`src/rtl/hall_speed_meter.sv`:
```
// Hall-sensor speed meter: counts valid commutation steps of a 3-line hall sensor
// over a fixed gate window and latches count, direction and fault flags per window.
module hall_speed_meter #(
  parameter int CNT_W       = 8,
  parameter int PRESCALE    = 500000,
  parameter int GATE_TICKS  = 7,
  parameter int SYNC_STAGES = 2
) (
  input  logic             CLK,
  input  logic             RST,
  input  logic [2:0]       H,
  input  logic             EN,
  output logic [CNT_W-1:0] H_Enc,
  output logic             DIR,
  output logic             VALID,
  output logic             ERR,
  output logic             OVF
);

  localparam int PW = $clog2(PRESCALE);
  localparam int TW = (GATE_TICKS > 1) ? $clog2(GATE_TICKS) : 1;

  logic [2:0]       sync [SYNC_STAGES];
  logic [2:0]       hs;
  logic [2:0]       cur;
  logic [2:0]       prev;
  logic [PW-1:0]    presc;
  logic [TW-1:0]    tcnt;
  logic [CNT_W-1:0] fcnt;
  logic [CNT_W-1:0] rcnt;
  logic             err_run;
  logic             ovf_run;
  logic             tick;
  logic             win_end;
  logic             fwd;
  logic             rev;
  logic             err_ev;
  logic [CNT_W:0]   sum;
  logic [CNT_W-1:0] enc_sat;

  // Position of a legal code along the forward rotation 001,011,010,110,100,101.
  function automatic logic [2:0] pos(input logic [2:0] code);
    case (code)
      3'b001:  pos = 3'd0;
      3'b011:  pos = 3'd1;
      3'b010:  pos = 3'd2;
      3'b110:  pos = 3'd3;
      3'b100:  pos = 3'd4;
      3'b101:  pos = 3'd5;
      default: pos = 3'd0;
    endcase
  endfunction

  function automatic logic [2:0] next_pos(input logic [2:0] p);
    next_pos = (p == 3'd5) ? 3'd0 : p + 3'd1;
  endfunction

  always_ff @(posedge CLK or posedge RST) begin
    if (RST) begin
      for (int i = 0; i < SYNC_STAGES; i++) sync[i] <= '0;
      cur  <= '0;
      prev <= '0;
    end else begin
      sync[0] <= H;
      for (int i = 1; i < SYNC_STAGES; i++) sync[i] <= sync[i-1];
      cur  <= hs;
      prev <= cur;
    end
  end

  assign hs = sync[SYNC_STAGES-1];

  // A change out of 000 (power-up / reset state) is neither counted nor flagged;
  // a change out of 111 was already flagged on entry and is ignored.
  always_comb begin
    fwd    = 1'b0;
    rev    = 1'b0;
    err_ev = 1'b0;
    if (cur != prev && prev != 3'b000) begin
      if (cur == 3'b000 || cur == 3'b111) begin
        err_ev = 1'b1;
      end else if (prev != 3'b111) begin
        if (pos(cur) == next_pos(pos(prev)))      fwd    = 1'b1;
        else if (pos(prev) == next_pos(pos(cur))) rev    = 1'b1;
        else                                      err_ev = 1'b1;
      end
    end
  end

  assign tick    = EN && (presc == PW'(PRESCALE - 1));
  assign win_end = tick && (tcnt == TW'(GATE_TICKS - 1));

  always_ff @(posedge CLK or posedge RST) begin
    if (RST) begin
      presc <= '0;
      tcnt  <= '0;
    end else if (!EN) begin
      presc <= '0;
      tcnt  <= '0;
    end else begin
      presc <= tick ? '0 : presc + PW'(1);
      if (tick) tcnt <= win_end ? '0 : tcnt + TW'(1);
    end
  end

  // The window-end cycle already belongs to the next window.
  always_ff @(posedge CLK or posedge RST) begin
    if (RST) begin
      fcnt    <= '0;
      rcnt    <= '0;
      err_run <= 1'b0;
      ovf_run <= 1'b0;
    end else if (!EN) begin
      fcnt    <= '0;
      rcnt    <= '0;
      err_run <= 1'b0;
      ovf_run <= 1'b0;
    end else if (win_end) begin
      fcnt    <= fwd ? CNT_W'(1) : '0;
      rcnt    <= rev ? CNT_W'(1) : '0;
      err_run <= err_ev;
      ovf_run <= 1'b0;
    end else begin
      if (fwd) begin
        if (&fcnt) ovf_run <= 1'b1;
        else       fcnt    <= fcnt + CNT_W'(1);
      end
      if (rev) begin
        if (&rcnt) ovf_run <= 1'b1;
        else       rcnt    <= rcnt + CNT_W'(1);
      end
      if (err_ev) err_run <= 1'b1;
    end
  end

  assign sum     = (CNT_W+1)'(fcnt) + (CNT_W+1)'(rcnt);
  assign enc_sat = sum[CNT_W] ? '1 : sum[CNT_W-1:0];

  always_ff @(posedge CLK or posedge RST) begin
    if (RST) begin
      H_Enc <= '0;
      DIR   <= 1'b0;
      VALID <= 1'b0;
      ERR   <= 1'b0;
      OVF   <= 1'b0;
    end else begin
      VALID <= win_end;
      if (win_end) begin
        H_Enc <= enc_sat;
        DIR   <= (fcnt > rcnt);
        ERR   <= err_run;
        OVF   <= ovf_run;
      end
    end
  end

endmodule

```
`config.mk`:
```
export PLATFORM = asap7
export DESIGN_NAME = hall_speed_meter
export DESIGN_NICKNAME = d
export VERILOG_FILES = /design/src/rtl/hall_speed_meter.sv
export SDC_FILE = /design/constraint.sdc
export NUM_CORES = 1
export LEC_CHECK = 0
export BUFFER_PORTS_ARGS = -buffer_cell BUFx4_ASAP7_75t_R
export CORE_MARGIN = 1.2
export CORE_UTILIZATION = 45
export CORNER = BC
export CTS_BUF_LIST = BUFx16f_ASAP7_75t_R
export CTS_CLUSTER_DIAMETER = 50
export DETAILED_ROUTE_END_ITERATION = 16
export PLACE_DENSITY = 0.7
export SLEW_MARGIN = 30
export SYNTH_ARGS = -nofsm -noshare
export SYNTH_HDL_FRONTEND = slang
export SYNTH_SLANG_ARGS = --single-unit
export TNS_END_PERCENT = 5
```
`constraint.sdc`:
```
# times in ps, capacitances in fF
create_clock -name CLK -period 370 [get_ports CLK]
set_input_delay 55.5 -clock CLK [delete_from_list [all_inputs] [get_ports CLK]]
set_output_delay 55.5 -clock CLK [all_outputs]
set_load 1 [all_outputs]
```
==> impl_metrics.json, run 1 <==
{
  "dieArea_um2": 177,
  "ys_warn_count": 1,
  "dp_slack_ps": 87.0,
  "rows": 39,
  "cts_max_level": 3,
  "dp_hpwl_um": 621,
  "grt_max_degree": 65,
  "initial_core_util_pct": 46.9,
  "path_delay_family": "simple AND/OR/NAND/NOR gates",
  "die_x_um": 13.3,
  "cts.sinks": 64,
  "skew_ps": 3.03,
  "syn_inst": 368,
  "critPathArrivalTime_ps": 308,
  "maxCapViolations": 0,
  "slew_headroom_pct": 74.4,
  "min_period_ps": 278,
  "grt_overflow": 0,
  "layout.nets": 450,
  "pin_count": 18,
  "cp_max_fo": 19,
  "viasPerCell": 6.52,
  "antenna-diode-count": 0,
  "fmax_ghz": 3.60,
  "place_area_um2": 58.6,
  "hp-class": "primary input to flip-flop",
  "drive_above_1_share_pct": 27.0,
  "critPathKind": "flip-flop to flip-flop",
  "post_cts_resized": 0,
  "totalWireLength_um": 869,
  "track_usage_pct": 6.27,
  "ys_seq_area_share_pct": 45.5,
  "layout_common_cells": "DFFASRHQNx1, TIEHIx1, INVx1",
  "power_density_nw_per_um2": 9050,
  "root_buffer": "BUFx16f",
  "tritoncts": "done",
  "finalCritPeriodShare_pct": 75.0,
  "peakVddDrop_mv": 4.32,
  "finalSetupTns_ps": 0,
  "gp_congestion": 0.563,
  "syn_avg_cell_area_um2": 0.145,
  "clkTransAtPathRegs_ps": 9,
  "p_leak_nw": 33.2,
  "synth-main-ff-cell": "DFFASRHQNx1",
  "numPortBuffers": 17,
  "m4_length_um": 62,
  "rsz0062_at_grt": "false",
  "cp-end-kind": "flip-flop",
  "postCtsSetupBuffers": 0,
  "clock_path_buffers": 2,
  "area_growth_pct": 17.1,
  "ant_nets": 0,
  "setup_slack_ps": 92.3,
  "setup_viol_count_final": 0,
  "core_area_um2": 114,
  "clk_latency_ps": 37,
  "num_vias": 3406,
  "die_h_um": 13.3,
  "synth_seq_cells": 64,
  "report.final.slew_viol_count": 0,
  "postLayoutCellArea_um2": 62.4,
  "worstPathBufferInverterCount": 1,
  "run_status": "complete, no violations",
  "syn_area_um2": 53.3,
  "final-hold-violation-count": 0,
  "postCtsHoldBufs": 0,
  "first_pass_iters": 4,
  "fillers": 562,
  "cts_made_buffers": 9,
  "drt-initial-drc-count": 183,
  "whs_ps": 22.8,
  "m3_length_um": 431,
  "cp_slowest_cell": "DFFASRHQNx1",
  "wl_per_cell_um": 1.66,
  "cp.required_ps": 400,
  "startpoint_type": "flip-flop",
  "drc": 0,
  "netlist-cell-type-count": 38,
  "wirelength_m2_um": 358,
  "crit_chain": "OR3x1 > OR2x2 > NOR2x1 > AND3x1 > NAND3x1 > INVx2 > OA211x2 > AO21x1",
  "tightest_slew_ps": 82.0,
  "critPathMaxStageDelay_ps": 53,
  "ys_async_sr_fraction_pct": 100,
  "first_global_vias": 3213,
  "grt_pass1_wl_um": 1480
}
[routing by layer]
layer | vias up | track usage (%) | share of wire, %
M1 | 1312 | - | -
M2 | 1926 | 14.8 | 41
M3 | 154 | 12.1 | 50
M4 | 14 | 1.60 | 7.1
M5 | 0 | 2.30 | 1.8
M6 | 0 | 0 | 0
M7 | - | 0 | 0
[cell type report]
cell class | count | area (um2) | share of cell area (%)
inverter | 46 | 2.04 | 3.27
tap | 78 | 2.27 | 3.64
tie | 64 | 2.80 | 4.48
clock buffer | 9 | 2.89 | 4.62
multi-input combinational | 237 | 25.5 | 40.9
timing repair buffer | 19 | 2.32 | 3.71
clock inverter | 5 | 0.321 | 0.514
sequential | 64 | 24.3 | 38.9
[logic make-up after synthesis]
family,count (synthesis),share of synthesized area (%)
xor gates and xnor gates,22,6.64
adders and majority gates,6,1.89
AOI/OAI and AO/OA,72,15.4
and+or+nand+nor,137,23.9
buffers and inverters,66,6.56
other,1,0.0820
DFF,64,45.5
[worst reg2reg max path, stage delays in order (launching register included)]
cell         delay [ps]
DFFASRHQNx1          53
OR3x1                21
OR2x2                20
NOR2x1               12
AND3x1               18
NAND3x1              41
INVx2                42
OA211x2              49
AO21x1               16
[registers in the layout, summed over array words and instances (netlist names)]
signal   count
VALID        1
cur          3
err_run      1
ovf_run      1
presc       19
rcnt         8
ERR          1
prev         3
hs           3
fcnt         8
sync         3
H_Enc        8
OVF          1
DIR          1
tcnt         3
[worst paths after layout]
| path | start | to | slack, ps | cells past startpoint |
|---|---|---|---|---|
| max in group asynchronous | RST | H_Enc[4] | 254 | 4 |
| max | presc[0] | DIR | 92 | 8 |
| max reg2reg | presc[0] | DIR | 92 | 8 |
| min in group asynchronous | RST | sync[5] | 37 | 2 |
| min reg2reg | hs[1] | cur[1] | 30 | 1 |
| min | H[0] | sync[3] | 23 | 1 |
[where the power goes]
group          internal [mW]  leakage (nW)  switching [mW]
Clock                  0.225          3.13           0.117
Combinational         0.0211          23.3          0.0272
Sequential             0.167          6.76         0.00756
[per-stage QoR]
stage          power, mW  cells  utilization [%]
3_3_place_gp       0.222    506             51.6
2_1_floorplan      0.218    431                -
6_report           0.565    522             54.9
4_1_cts            0.566    520             54.4
5_1_grt            0.581    522             54.9
3_5_place_dp       0.223    506             51.6
[cells in the mapped netlist, types with 3 or more instances]
cell / n / area share, %
AND2x2: 17 / 2.8
AND3x1: 29 / 4.8
AND4x1: 9 / 1.7
AO21x1: 17 / 2.8
AO221x1: 4 / 1.1
AO22x1: 3 / 0.74
AOI21x1: 7 / 1.5
BUFx2: 19 / 2.6
DFFASRHQNx1: 64 / 45
FAx1: 3 / 1.1
INVx1: 45 / 3.7
MAJx2: 3 / 0.74
NAND2x1: 31 / 5.1
NOR2x1: 17 / 2.8
OA211x2: 11 / 2.4
OA21x2: 13 / 2.5
OA22x2: 5 / 1.4
OAI21x1: 6 / 1.3
OR2x2: 6 / 0.98
OR2x4: 4 / 0.87
OR3x1: 7 / 1.1
OR3x2: 3 / 0.57
OR4x1: 5 / 0.96
OR5x1: 3 / 0.66
XNOR2x2: 17 / 5.1
XOR2x2: 4 / 1.2
Power figures use the tool's default switching activity.
==> run 2, diff against run 1 <==
==> constraint.sdc (replaced) <==
# times in ps, capacitances in fF
create_clock -name CLK -period 260 [get_ports CLK]
set_input_delay 39 -clock CLK [delete_from_list [all_inputs] [get_ports CLK]]
set_output_delay 39 -clock CLK [all_outputs]
set_load 1 [all_outputs]
==> run 2 against run 1 <==
Compared with the run above:
- final area increased by 3.2%
- total power increased by 46%
- global-route usage increased by 0.083 points
- final cell count increased by 5.2%
- routed wire length increased by 0.81%
- clock power increased by 47%
- count of clock-buffer cells in the layout unchanged
- flip-flop and latch count unchanged
- sequential share of layout area decreased by 1.2 points
- non-clock buffer count increased by 25
- critical path type unchanged
==> impl_metrics.json, run 2 (same netlist as run 1, synthesis figures left out) <==
{
  "cp-end-kind": "flip-flop",
  "hold_end": "sync[3]",
  "layout_common_cells": "DFFASRHQNx1, TIEHIx1, INVx1",
  "critPathLaunch": "presc[2]",
  "postCtsHoldBufs": 0,
  "fillers": 594,
  "layout.nets": 475,
  "cp.required_ps": 282,
  "setup_viol_count_final": 0,
  "crit_chain": "OR5x1 > OR5x1 > OR3x2 > OR3x2 > OR3x2 > XNOR2x1 > AND2x2",
  "ant_nets": 0,
  "clk_latency_ps": 37,
  "root_buffer": "BUFx16f",
  "tightest_slew_ps": 87.4,
  "skew_ps": 2.95,
  "min_period_ps": 249,
  "critPathKind": "flip-flop to flip-flop",
  "finalSetupTns_ps": 0,
  "hold_depth": 1,
  "antenna-diode-count": 0,
  "power.total_mw": 0.823,
  "cp_max_fo": 4,
  "drt-initial-drc-count": 88,
  "postCtsSetupBuffers": 0,
  "seq_area_um2": 24.3,
  "r2r-start": "presc[2]",
  "startpoint_type": "flip-flop",
  "die_x_um": 13.3,
  "num_vias": 3568,
  "cp_slowest_cell": "DFFASRHQNx1",
  "largest_register_ffs": 19,
  "totalWireLength_um": 876,
  "m4_length_um": 62,
  "r2r_setup_slack_ps": 11,
  "cts_made_buffers": 9,
  "drive_above_1_share_pct": 31.0,
  "first_pass_iters": 4,
  "dieArea_um2": 177,
  "drc": 0,
  "fmax_ghz": 4.02,
  "cts_max_level": 3,
  "track_usage_pct": 6.35,
  "power_density_nw_per_um2": 12800,
  "clkTransAtPathRegs_ps": 9,
  "area_growth_pct": 20.8,
  "hp-class": "primary input to flip-flop",
  "timing.critical_path.mode_cell": "OR3x2",
  "multi_input_area_um2": 25.5,
  "report.final.slew_viol_count": 0,
  "rows": 39,
  "pin_count": 18,
  "critPathArrivalTime_ps": 271,
  "largest-register": "presc",
  "maxCapViolations": 0,
  "critPathMaxStageDelay_ps": 47,
  "rsz0062_at_grt": "false",
  "clock_path_buffers": 2,
  "peakVddDrop_mv": 8.26,
  "grt_max_degree": 39,
  "layout.cells.non_filler": 549,
  "finalCritPeriodShare_pct": 95.7,
  "p_leak_nw": 36.0,
  "grt_pass1_wl_um": 1490,
  "hold_path.startpoint": "H[0]",
  "m3_length_um": 436,
  "run_status": "complete, no violations",
  "viasPerCell": 6.50,
  "grt_overflow": 0,
  "die_h_um": 13.3,
  "wirelength_m2_um": 362,
  "dp_hpwl_um": 668,
  "gp_congestion": 0.532,
  "post_cts_resized": 0,
  "dp_cells": 533,
  "cts.sinks": 64,
  "reg2reg_to": "presc[18]",
  "core_area_um2": 114,
  "first_global_vias": 3300,
  "final-hold-violation-count": 0,
  "numPortBuffers": 17,
  "initial_core_util_pct": 46.9,
  "reg2reg_depth": 7,
  "wl_per_cell_um": 1.60,
  "slew_headroom_pct": 72.7,
  "tritoncts": "done"
}
[run 2: worst max path at each step]
stage | cells past startpoint | end
floorplan | 7 | presc[18]
global placement | 7 | presc[18]
detailed placement | 7 | presc[18]
CTS | 7 | presc[18]
global route | 7 | presc[18]
finish | 7 | presc[18]
[run 2: metrics by stage]
stage / util [%] / area [um2] / setup WS [ps] / hold WS, ps
after global routing: 56.7 / 64.4 / 3.97 / 5.36
after CTS: 56.7 / 64.4 / 10.7 / 4.95
after floorplan: - / 56.1 / 1.28 / 29.0
after global placement: 53.7 / 61.1 / 16.3 / 31.1
final: 56.7 / 64.4 / 11.2 / 6.20
after detailed placement: 53.7 / 61.1 / 13.5 / 31.6
[run 2: routing by layer]
layer  global-route usage (%)  share of wire, %
M7                          0                 0
M6                          0                 0
M5                       1.92               1.7
M4                       1.80               7.1
M3                       12.7                50
M2                       14.7                41
[run 2: worst max-delay path, delay by kind of cell (launching register included)]
| kind | cells | cell delay (ps) |
|---|---|---|
| AND/OR/NAND/NOR | 6 | 177 |
| flip-flops | 1 | 47 |
| XOR/XNOR | 1 | 9 |
[run 2: area by class of cell]
cell class	count	area share [%]
clock inverter	7	0.747
sequential	64	37.7
tie	64	4.34
clock buffer	9	4.48
tap	78	3.53
timing repair buffer	44	6.45
inverter	46	3.17
multi-input combinational	237	39.6
[run 2: power breakdown]
part	leakage [nW]	internal (mW)	switching, mW
clock	3.25	0.325	0.177
sequential	6.76	0.238	0.00626
combinational	26.0	0.0329	0.0433
total	36.0	0.596	0.227
==> run 3, diff against run 2 <==
==> constraint.sdc (replaced) <==
# times in ps, capacitances in fF
create_clock -name CLK -period 320 [get_ports CLK]
set_input_delay 48 -clock CLK [delete_from_list [all_inputs] [get_ports CLK]]
set_output_delay 48 -clock CLK [all_outputs]
set_load 1 [all_outputs]
==> run 3 against run 2 <==
Compared with the run above:
- global-route usage fell by 0.13 points
- via count shrank 3.8%
- critical path depth grew 1
- combinational power decreased by 29%
- non-clock buffer count decreased by 24
- utilization shrank 1.9 points
- final cell count fell by 4.4%
- clock skew up 0.14 ps
- count of clock-buffer cells in the layout is the same
- flip-flop and latch count stayed put
- final area shrank 3.3%
- die area is the same
==> impl_metrics.json, run 3 (same netlist as run 1, synthesis figures left out) <==
{
  "path_delay_family": "simple AND/OR/NAND/NOR gates",
  "hold_depth": 1,
  "cp_max_fo": 19,
  "p_clk_share_pct": 61.6,
  "setup_viol_count_final": 0,
  "critPathArrivalTime_ps": 308,
  "final-hold-violation-count": 0,
  "cts_max_level": 3,
  "gp_congestion": 0.539,
  "dp_hpwl_um": 622,
  "skew_ps": 3.09,
  "cts.sinks": 64,
  "layout.nets": 451,
  "cts_made_buffers": 9,
  "swShare_pct": 27.8,
  "rsz0062_at_grt": "false",
  "p_leak_nw": 33.0,
  "hold_path.startpoint": "H[1]",
  "r2r_setup_slack_ps": 43,
  "core_area_um2": 114,
  "first_global_vias": 3076,
  "antenna-diode-count": 0,
  "area_growth_pct": 16.8,
  "slew_headroom_pct": 61.6,
  "die_x_um": 13.3,
  "finalSetupTns_ps": 0,
  "dp_slack_ps": 41.6,
  "first_pass_iters": 3,
  "fmax_ghz": 3.61,
  "postCtsSetupBuffers": 0,
  "setup_slack_ps": 42.8,
  "grt_max_degree": 47,
  "rows": 39,
  "clk_latency_ps": 37,
  "largest-register": "presc",
  "pin_count": 18,
  "grt_pass1_wl_um": 1460,
  "viasPerCell": 6.54,
  "report.final.slew_viol_count": 0,
  "maxCapViolations": 0,
  "run_status": "complete, no violations",
  "crit_chain": "OR3x1 > OR2x2 > NOR2x1 > AND3x1 > NAND3x1 > INVx2 > OA211x2 > AO21x1",
  "drt-initial-drc-count": 139,
  "worstPathBufferInverterCount": 1,
  "peakVddDrop_mv": 6.52,
  "min_period_ps": 277,
  "postCtsHoldBufs": 0,
  "reg2reg_depth": 8,
  "r2r-start": "presc[0]",
  "initial_core_util_pct": 46.9,
  "drc": 0,
  "p_int_mw": 0.480,
  "drive_above_1_share_pct": 27.3,
  "root_buffer": "BUFx16f",
  "totalWireLength_um": 870,
  "cp.required_ps": 351,
  "tightest_slew_ps": 123,
  "num_vias": 3434,
  "reg2reg_to": "DIR",
  "die_h_um": 13.3,
  "critPathMaxStageDelay_ps": 52,
  "hold_end": "sync[4]",
  "largest_register_ffs": 19,
  "fillers": 598,
  "clkTransAtPathRegs_ps": 8,
  "grt_overflow": 0,
  "track_usage_pct": 6.22,
  "critPathKind": "flip-flop to flip-flop",
  "place_area_um2": 58.9,
  "cp-end-kind": "flip-flop",
  "startpoint_type": "flip-flop",
  "finalCritPeriodShare_pct": 86.6,
  "power_frac_comb_pct": 8.1,
  "postLayoutCellArea_um2": 62.3,
  "power.switching_mw": 0.184,
  "hp-class": "primary input to flip-flop",
  "dieArea_um2": 177,
  "tritoncts": "done",
  "wl_per_cell_um": 1.66,
  "final_util_pct": 54.8,
  "pwr-share-seq_pct": 30.3,
  "ant_nets": 0,
  "post_cts_resized": 0,
  "cp_slowest_cell": "DFFASRHQNx1",
  "layout_common_cells": "DFFASRHQNx1, TIEHIx1, INVx1",
  "power_density_nw_per_um2": 10700,
  "numPortBuffers": 17,
  "clock_path_buffers": 2
}
[run 3: area by class of cell]
cell class / instances / area, um2 / area share (%)
multi-input cells: 237 / 25.5 / 41.0
repair buffers: 20 / 2.00 / 3.21
flip-flops and latches: 64 / 24.3 / 39.0
inverters: 46 / 2.04 / 3.28
tie cells: 64 / 2.80 / 4.50
well taps: 78 / 2.27 / 3.65
clock inverters: 7 / 0.481 / 0.773
clock buffers: 9 / 2.89 / 4.64
[run 3: metrics by stage]
stage	std cells	hold slack (ps)	power [mW]
4_1_cts	525	13.6	0.668
5_1_grt	525	13.8	0.683
2_1_floorplan	431	30.8	0.253
3_3_place_gp	509	31.0	0.257
6_report	525	15.2	0.664
3_5_place_dp	509	31.1	0.258
[run 3: power groups by stage]
stage | sequential, mW | combinational [mW] | clock [mW]
floorplan | 0.200 | 0.0523 | 0
global placement | 0.204 | 0.0535 | 0
detailed placement | 0.204 | 0.0539 | 0
CTS | 0.201 | 0.0540 | 0.413
global route | 0.201 | 0.0572 | 0.425
finish | 0.201 | 0.0541 | 0.409
[run 3: layer usage]
| layer | wire [um] | up-vias | track usage [%] |
|---|---|---|---|
| M7 | 0 | - | 0 |
| M4 | 71 | 16 | 2.06 |
| M1 | - | 1315 | - |
| M2 | 361 | 1947 | 15.4 |
| M5 | 14 | 0 | 1.69 |
| M6 | 0 | 0 | 0 |
| M3 | 422 | 156 | 11.5 |
[run 3: worst max path at each step]
| stage | start | to | slack [ps] | cells after the start |
|---|---|---|---|---|
| floorplan | presc[0] | presc[18] | 61 | 7 |
| global placement | EN | DIR | 45 | 8 |
| detailed placement | EN | DIR | 42 | 8 |
| CTS | presc[0] | DIR | 42 | 8 |
| global route | presc[0] | DIR | 32 | 8 |
| finish | presc[0] | DIR | 43 | 8 |
